$ cat src/rtl/not_pipe_pkg.sv
// Shared definitions for not_pipe: operation mode encodings and the per-bit operation.
package not_pipe_pkg;

  typedef logic [1:0] mode_t;

  localparam mode_t MODE_NOT  = 2'b00;
  localparam mode_t MODE_PASS = 2'b01;
  localparam mode_t MODE_MASK = 2'b10;
  localparam mode_t MODE_RSVD = 2'b11;

  // Per-bit operation so the top can apply it across any WIDTH.
  function automatic logic op_apply(input logic a, input mode_t mode, input logic mask);
    logic r;
    case (mode)
      MODE_PASS: r = a;
      MODE_MASK: r = a ^ mask;
      default:   r = ~a;  // NOT, and reserved mode behaves as NOT
    endcase
    return r;
  endfunction

  function automatic logic op_err(input mode_t mode);
    return mode == MODE_RSVD;
  endfunction

endpackage

$ cat src/rtl/not_pipe_stage.sv
// One elastic valid/ready pipeline register holding an opaque payload word.
module not_pipe_stage #(
  parameter int unsigned PW = 9
) (
  input  logic          clk,
  input  logic          rst_n,
  input  logic          up_valid,
  output logic          up_ready,
  input  logic [PW-1:0] up_payload,
  output logic          dn_valid,
  input  logic          dn_ready,
  output logic [PW-1:0] dn_payload
);

  assign up_ready = ~dn_valid | dn_ready;

  // Payload only loads on a transfer, so it holds its last value when the stage empties.
  always_ff @(posedge clk or negedge rst_n) begin
    if (!rst_n) begin
      dn_valid   <= 1'b0;
      dn_payload <= '0;
    end else if (up_valid && up_ready) begin
      dn_valid   <= 1'b1;
      dn_payload <= up_payload;
    end else if (dn_ready) begin
      dn_valid   <= 1'b0;
    end
  end

endmodule

$ cat src/rtl/not_pipe.sv
// Pipelined multi-bit NOT/PASS/MASK with elastic stages and an output transfer counter.
// Optional NOT_PIPE_PARITY_EN adds out_par, the registered even parity of the result.
module not_pipe
  import not_pipe_pkg::*;
#(
  parameter int unsigned WIDTH  = 8,
  parameter int unsigned STAGES = 2,
  parameter int unsigned CNT_W  = 8
) (
  input  logic             clk,
  input  logic             rst_n,
  input  logic             in_valid,
  output logic             in_ready,
  input  logic [WIDTH-1:0] in_data,
  input  logic [1:0]       in_mode,
  input  logic [WIDTH-1:0] in_mask,
  output logic             out_valid,
  input  logic             out_ready,
  output logic [WIDTH-1:0] out_data,
  output logic             out_err,
  output logic [CNT_W-1:0] xfer_cnt
`ifdef NOT_PIPE_PARITY_EN
  ,
  output logic             out_par
`endif
);

`ifdef NOT_PIPE_PARITY_EN
  localparam int unsigned PW = WIDTH + 2;
`else
  localparam int unsigned PW = WIDTH + 1;
`endif

  logic [WIDTH-1:0] result;
  logic             vld [STAGES+1];
  logic             rdy [STAGES+1];
  logic [PW-1:0]    pay [STAGES+1];

  always_comb begin
    result = '0;
    for (int unsigned i = 0; i < WIDTH; i++) begin
      result[i] = op_apply(in_data[i], in_mode, in_mask[i]);
    end
  end

`ifdef NOT_PIPE_PARITY_EN
  assign pay[0] = {^result, op_err(in_mode), result};
  assign out_par = pay[STAGES][WIDTH+1];
`else
  assign pay[0] = {op_err(in_mode), result};
`endif

  assign vld[0]      = in_valid;
  assign in_ready    = rdy[0];
  assign rdy[STAGES] = out_ready;
  assign out_valid   = vld[STAGES];
  assign out_data    = pay[STAGES][WIDTH-1:0];
  assign out_err     = pay[STAGES][WIDTH];

  for (genvar k = 0; k < STAGES; k++) begin : g_stage
    not_pipe_stage #(
      .PW(PW)
    ) u_stage (
      .clk       (clk),
      .rst_n     (rst_n),
      .up_valid  (vld[k]),
      .up_ready  (rdy[k]),
      .up_payload(pay[k]),
      .dn_valid  (vld[k+1]),
      .dn_ready  (rdy[k+1]),
      .dn_payload(pay[k+1])
    );
  end

  always_ff @(posedge clk or negedge rst_n) begin
    if (!rst_n) begin
      xfer_cnt <= '0;
    end else if (out_valid && out_ready) begin
      xfer_cnt <= xfer_cnt + CNT_W'(1);
    end
  end

endmodule

$ cat config.mk
export PLATFORM = ihp-sg13g2
export DESIGN_NAME = not_pipe
export DESIGN_NICKNAME = d
export VERILOG_FILES = /design/src/rtl/not_pipe_pkg.sv /design/src/rtl/not_pipe_stage.sv /design/src/rtl/not_pipe.sv
export SDC_FILE = /design/constraint.sdc
export NUM_CORES = 1
export LEC_CHECK = 0
export BUFFER_PORTS_ARGS = -buffer_cell sg13g2_buf_2
export CORE_UTILIZATION = 51
export DETAILED_ROUTE_END_ITERATION = 10
export GPL_TIMING_DRIVEN = 0
export HOLD_SLACK_MARGIN = 0.15
export PLACE_DENSITY = 0.8
export SYNTH_ARGS = -nofsm -noshare
export SYNTH_HDL_FRONTEND = slang
export SYNTH_HIERARCHICAL = 1
export SYNTH_SLANG_ARGS = --single-unit
$ cat constraint.sdc
create_clock -name clk -period 1.42 [get_ports clk]
set_clock_uncertainty 0.2 [all_clocks]
set_input_delay 0.284 -clock clk [delete_from_list [all_inputs] [get_ports clk]]
set_output_delay 0.284 -clock clk [all_outputs]
set_load 0.005 [all_outputs]
==> impl_results.md, run 1 <==
* Outcome: finished with violations
* Failing checks: setup timing
* Finished Cell Area at 3387 µm²
* Die Ht at 101.5 µm
* Final Cycle Share at 1.012
* Full die area at between 10,000 and 15,000 µm²
* Worst-Margin Slew at between 0.2 and 0.3 ns
* Hold Fails Final Rpt at 0
* Worst path cell trace: dlygate4sd3_1, buf_2, nand2b_2, buf_1, o21ai_1, xnor2_1, mux2_1
* Initial antenna violation count at 0
* Post-Syn Instances at 93
* Synth top area share at 0.6077
* Largest net degree at the start of global routing at 9
* Metal2 WL at 3008 µm
* Fill cells at roughly 160
* DP HPWL at 3025 µm
* Synth cell types at 17
* Synth area leaders: dfrbpq_1 61%, mux2_1 14%, xnor2_1 9.0%
* Crit-path leading delay family: buffers and inverters
* Clock Path Buffers at 2
* Wire per inst at around 25 µm
* DRC violation count after routing at 0
* Pwr per Cell Area at between 600 and 700 nW/µm²
* First-pass GRT wire length at 7300 µm
* I/O pins at 41
* Worst-Skew Late Latency at ~0.2 ns
* Nets@finish at 212
* Fin crit period at 1.438 ns
* Worst min-delay path class: reg2reg
* Metal3 wire len at 1685 µm
* GR Util All Layers at 0.06516
* Vias per cell at ~5.4
* Vias in the first global route at 1,074
* Worst setup EP type: flip-flop
* Clock sink count at 28
* Most numerous cell in the Yosys netlist: dfrbpq_1
* Worst hold slack at between 0.1 and 0.15 ns
* Dominant cell type by area after synthesis: dfrbpq_1
* Max_slew headroom at 0.8995
* Post-Place Cell Area at approximately 2700 µm²
* Clk pin slew, worst setup/hold paths at 0.07 ns
* Std cell rows at 17
* TritonCTS clock tree: built
* Initial Util at 0.5303
* Die W at 101.5 µm
* Top fanout value on the critical path at 6
* Static power due to leakage at approximately 87 nW
* Number of well taps at 0
* #FFs+latches synth at 28
* Synthesized Nets at ~120
* Max-fanout violation count at 0
* Slew Viols, Final at 0
* Core Area at about 4300 µm²
* Setup-failing EPs final at 2
* Syn Area/Cell at 24.27 µm²
* Max stage delay on crit path at around 0.36 ns
* Mapped cell area at ~2300 µm²
* WL Metal4 at ~70 µm
* Routed wire length at approximately 4800 µm
* Fraction of layout cells with a size suffix above 1 at 0.2819
* Count of buffer and inverter cells on the critical path at 3
* Synth top cells by count: 28 x dfrbpq_1, 18 x mux2_1, 14 x xnor2_1
* 1st-iter DRT viols at 37
* Root buffer cell: buf_2
* Synthesis-to-finish area growth at 50.08%
* DRT antenna net count at 0
* Global placement routability congestion at 0.5108
* CP required at roughly 1.3 ns
* CTS Buf Count at 5
* I/O Buffers at 40
* Yosys warns at 5
* Max-cap violations at 0
* WS Path Type: in2reg
* VDD IR max at about 0.0051 V
* Vias at just over 1,000
* Max Freq at ~0.70 GHz
* Top_reg_cell synth: dfrbpq_1
* RSZ-0062 raised after global routing: true
* Post-synthesis sequential area ratio at 0.6077
* Pre-antenna DRT Iters at 4
* Post-route setup slack at -0.01766 ns
* CP Launch Type: input port
* Total congestion overflow at 0
* CP arrival at approximately 1.3 ns
* Htree depth at 2
* Worst path slowest cell: dlygate4sd3_1
* # diodes at 0
## timing repair
| item | 4_1_cts | 5_1_grt |
|---|---|---|
| setup endpoints to repair | 0 | 1 |
| resized for setup | 0 | 1 |
| hold buffers | 39 | 0 |
| setup buffers | 0 | 4 |
| hold endpoints to repair | 26 | 0 |
## worst reg2reg max path, stage by stage, from the launching register on
cell,delay [ns]
dfrbpq_1,0.18
dlygate4sd3_1,0.39
mux2_1,0.12
dlygate4sd3_1,0.38
## worst paths after layout
| kind | depth (start not counted) | slack (ns) | to | from |
|---|---|---|---|---|
| min reg2reg | 1 | 0.15 | g_stage[1].u_stage/dn_payload[0] | g_stage[1].u_stage/dn_payload[0] |
| min in group asynchronous | 3 | 0.36 | g_stage[0].u_stage/dn_payload[6] | rst_n |
| max | 7 | -0.02 | g_stage[0].u_stage/dn_payload[1] | in_mode[0] |
| min | 1 | 0.15 | g_stage[1].u_stage/dn_payload[0] | g_stage[1].u_stage/dn_payload[0] |
| max in group asynchronous | 3 | 0.55 | g_stage[0].u_stage/dn_payload[5] | rst_n |
| max reg2reg | 3 | 0.05 | g_stage[1].u_stage/dn_payload[4] | g_stage[0].u_stage/dn_payload[4] |
## layout by cell type, fill, tap and decap left out
| cell type | synthesis | layout |
|---|---|---|
| nor3_1 | 2 | 2 |
| nand2_2 | 2 | 2 |
| buf_1 | 0 | 11 |
| nand2b_2 | 3 | 4 |
| nand2_1 | 3 | 3 |
| dlygate4sd3_1 | 0 | 39 |
| and2_1 | 1 | 1 |
| nand4_1 | 1 | 1 |
| buf_2 | 0 | 45 |
| xor2_1 | 2 | 2 |
| and4_1 | 1 | 1 |
| dfrbpq_1 | 28 | 28 |
| nor2_1 | 1 | 1 |
| o21ai_1 | 8 | 8 |
| xnor2_1 | 14 | 14 |
| nand2b_1 | 3 | 2 |
| nand3_1 | 3 | 3 |
| mux2_1 | 18 | 18 |
| inv_1 | 1 | 1 |
| buf_8 | 2 | 2 |
## flip-flops by register name (all words and copies together), names as in the netlist
| signal | count |
|---|---|
| g_stage.u_stage/dn_payload | 18 |
| xfer_cnt | 8 |
| g_stage.u_stage/dn_valid | 2 |
## power breakdown
group / switching, W / internal [W]
Clock: 0.000152 / 0.0000711
Combinational: 0.000211 / 0.000477
Sequential: 0.0000896 / 0.00135
## area by class of cell
class	count	area, µm²	area share
Clock buffer	5	45.36	0.01339
Sequential cell	28	1372	0.4049
Multi-Input combinational cell	62	838.3	0.2475
Buffer	2	47.17	0.01393
Timing Repair Buffer	90	1080	0.3187
Inverter	1	5.443	0.001607
## kinds of logic (layout without fill, tap and decap cells)
family	count (synthesis)	in the layout	synth area share
xor+xnor	16	16	0.1029
flops	28	28	0.6077
mux	18	18	0.1447
simple gates	20	20	0.08923
buf+inv	3	98	0.02331
compound gates	8	8	0.03215
## per-layer routing
metal   share of wire  vias up  GRT usage
Metal1              -      533          -
Metal3           0.35       20    0.08052
Metal5              0        -          0
Metal4          0.014        0          0
Metal2           0.63      469     0.1968
## metrics by stage
| stage | total power [W] | instances | utilization | setup TNS, ns | worst slack (ns) |
|---|---|---|---|---|---|
| final | 0.002352 | 188 | 0.7958 | -0.03179 | -0.01766 |
| after CTS | 0.002340 | 184 | 0.7877 | 0 | 0.05191 |
| after global placement | 0.001851 | 133 | 0.6155 | 0 | 0.1929 |
| after detailed placement | 0.001886 | 140 | 0.6275 | -0.5106 | -0.06607 |
| after global routing | 0.002448 | 188 | 0.7958 | -0.1451 | -0.05534 |
| after floorplan | 0.001656 | 93 | - | 0 | 0.3053 |
Note: power is estimated with default switching activity, not from simulation.
==> run 2: changes to the inputs <==
ABC_CLOCK_PERIOD_IN_PS = 1550   (was not set)
clock period = 1.55 ns   (was 1.42 ns; I/O delays follow)
==> impl_results.md, run 2 (same netlist as run 1, synthesis figures left out) <==
* Outcome: complete, no violations
* Worst path cell trace: buf_2, dlygate4sd3_1, nand2_1, xnor2_1, dlygate4sd3_1
* Synthesis-to-finish area growth at 43.49%
* Fraction of layout cells with a size suffix above 1 at 0.2938
* Vias per cell at 5.266
* FF/Latch Area at ~1400 µm²
* Routed wire length at about 4300 µm
* Hold depth at 1
* Number of well taps at 0
* VDD IR max at about 0.0053 V
* Crit-path leading delay family: buffers and inverters
* # diodes at 0
* Vias at slightly above 900
* WL Metal4 at between 20 and 30 µm
* Clock sink count at 28
* Pre-antenna DRT Iters at 4
* Total congestion overflow at 0
* Setup Fix Bufs, Post-CTS at 0
* Fill cells at between 150 and 200
* Slew Viols, Final at 0
* RSZ-0062 raised after global routing: false
* Count of buffer and inverter cells on the critical path at 3
* Worst path slowest cell: dlygate4sd3_1
* Worst-Margin Slew at about 0.24 ns
* Worst setup EP type: flip-flop
* Worst hold start: g_stage[1].u_stage/dn_payload[3]
* First-pass GRT wire length at 6775 µm
* Final Non-Filler Cells at approximately 180
* Metal2 WL at 2667 µm
* Most flops, register: g_stage.u_stage/dn_payload
* CP Launch Type: input port
* Die Ht at between 100 and 150 µm
* Setup TNS Final at 0 ns
* PostCTS Resize Cnt at 0
* Final Util at 0.7609
* Wire per inst at between 20 and 25 µm
* Cells after DPL at 140
* Hold Fails Final Rpt at 0
* Crit Reg-Reg Endpoint: g_stage[0].u_stage/dn_payload[2]
* DP HPWL at 3025 µm
* Max reg flops at 18
* Hold worst-path end: g_stage[1].u_stage/dn_payload[3]
* Top fanout value on the critical path at 5
* Max-cap violations at 0
* Std cell rows at 17
* Clock Path Buffers at 2
* Max_slew headroom at 0.9035
* Post-Place Cell Area at ~2700 µm²
* Finished Cell Area at around 3200 µm²
* WS Path Type: in2reg
* Max Freq at ~0.72 GHz
* Pwr per Cell Area at 656.6 nW/µm²
* 1st-iter DRT viols at 27
* GR Util All Layers at 0.06027
* I/O pins at 41
* Most used cell along the critical path: dlygate4sd3_1
* Core Area at 4257 µm²
* Most frequent cells in the layout: 45 x buf_2, 32 x dlygate4sd3_1, 28 x dfrbpq_1
* CP arrival at around 1.3 ns
* Reg2Reg Depth at 6
* DRC violation count after routing at 0
* Setup-failing EPs final at 0
* Worst min-delay path class: reg2reg
* Initial antenna violation count at 0
* Full die area at roughly 10,000 µm²
* CP required at 1.45 ns
* DRT antenna net count at 0
* Root buffer cell: buf_2
* Most common cell after layout, fill and taps aside: buf_2
* R2R setup slack at approximately 0.23 ns
* Final Cycle Share at 0.8943
* Crit path depth at 5
* Max-fanout violation count at 0
* Vias in the first global route at ~1,000
* Fin crit period at about 1.4 ns
* Global placement routability congestion at roughly 0.51
* TritonCTS clock tree: built
* Static power due to leakage at roughly 92 nW
* Area of the multi-input gates at roughly 830 µm²
* Max stage delay on crit path at roughly 0.38 ns
* Initial Util at 0.5303
* CTS Buf Count at 5
* Clk pin slew, worst setup/hold paths at 0.07 ns
* Die W at around 100 µm
* Largest net degree at the start of global routing at 9
* Highest metal used: Metal4
* Metal3 wire len at around 1600 µm
* Final Power at 0.002126 W
* Htree depth at 2
* Biggest regs: g_stage.u_stage/dn_payload x18, xfer_cnt x8, g_stage.u_stage/dn_valid x2
* Worst-Skew Late Latency at 0.20 ns
* I/O Buffers at 40
* Critical R2R Launch: g_stage[1].u_stage/dn_valid
* Nets@finish at 201
==> run 2: cell count changes in the layout (fill, tap and decap cells not counted), sizes merged <==
cell | previous run | this run
buf | 58 | 54
dlygate4sd3 | 39 | 32
==> run 2: cell type report <==
cell class              instances  share of cell area
plain buffers                   2             0.01457
multi-input cells              62              0.2571
flip-flops and latches         28              0.4235
repair buffers                 79              0.2891
clock buffers                   5             0.01401
inverters                       1            0.001681
==> run 2: what timing repair did <==
item,in CTS,in global routing
setup endpoints to repair,0,0
hold endpoints to repair,25,2
hold buffers,30,2
==> run 2: layer usage <==
| metal | vias to the layer above | GRT usage |
|---|---|---|
| Metal5 | - | 0 |
| Metal4 | 0 | 0 |
| Metal3 | 6 | 0.07949 |
| Metal2 | 418 | 0.1752 |
| Metal1 | 508 | - |
==> run 2: where the power goes <==
group | switching, W | internal [W]
logic | 0.000181 | 0.000422
clock network | 0.000137 | 0.0000651
registers | 0.0000826 | 0.00124
==> run 2: metrics by stage <==
step                      hold slack (ns)  setup WS, ns
after global routing               0.1514        0.1326
after CTS                          0.1510        0.1726
final                              0.1515        0.1639
after floorplan                   0.06350        0.4093
after global placement            0.06719        0.2969
after detailed placement          0.08642       0.03793
==> run 2: worst max path at each step <==
stage                                            from                               end  slack (ns)
after floorplan                             out_ready  g_stage[0].u_stage/dn_payload[0]        0.41
after global placement                      out_ready  g_stage[0].u_stage/dn_payload[3]        0.30
after detailed placement                    out_ready  g_stage[0].u_stage/dn_payload[2]        0.04
after CTS                                   out_ready                       xfer_cnt[0]        0.17
after global routing      g_stage[1].u_stage/dn_valid  g_stage[0].u_stage/dn_payload[2]        0.13
final                                       out_ready                       xfer_cnt[0]        0.16
==> run 2: worst register-to-register path: cells and delay by family (launching register included) <==
kind | cells | stage delay [ns]
multiplexers | 1 | 0.22
buffers and inverters | 2 | 0.28
AND/OR/NAND/NOR | 3 | 0.26
flip-flops | 1 | 0.26
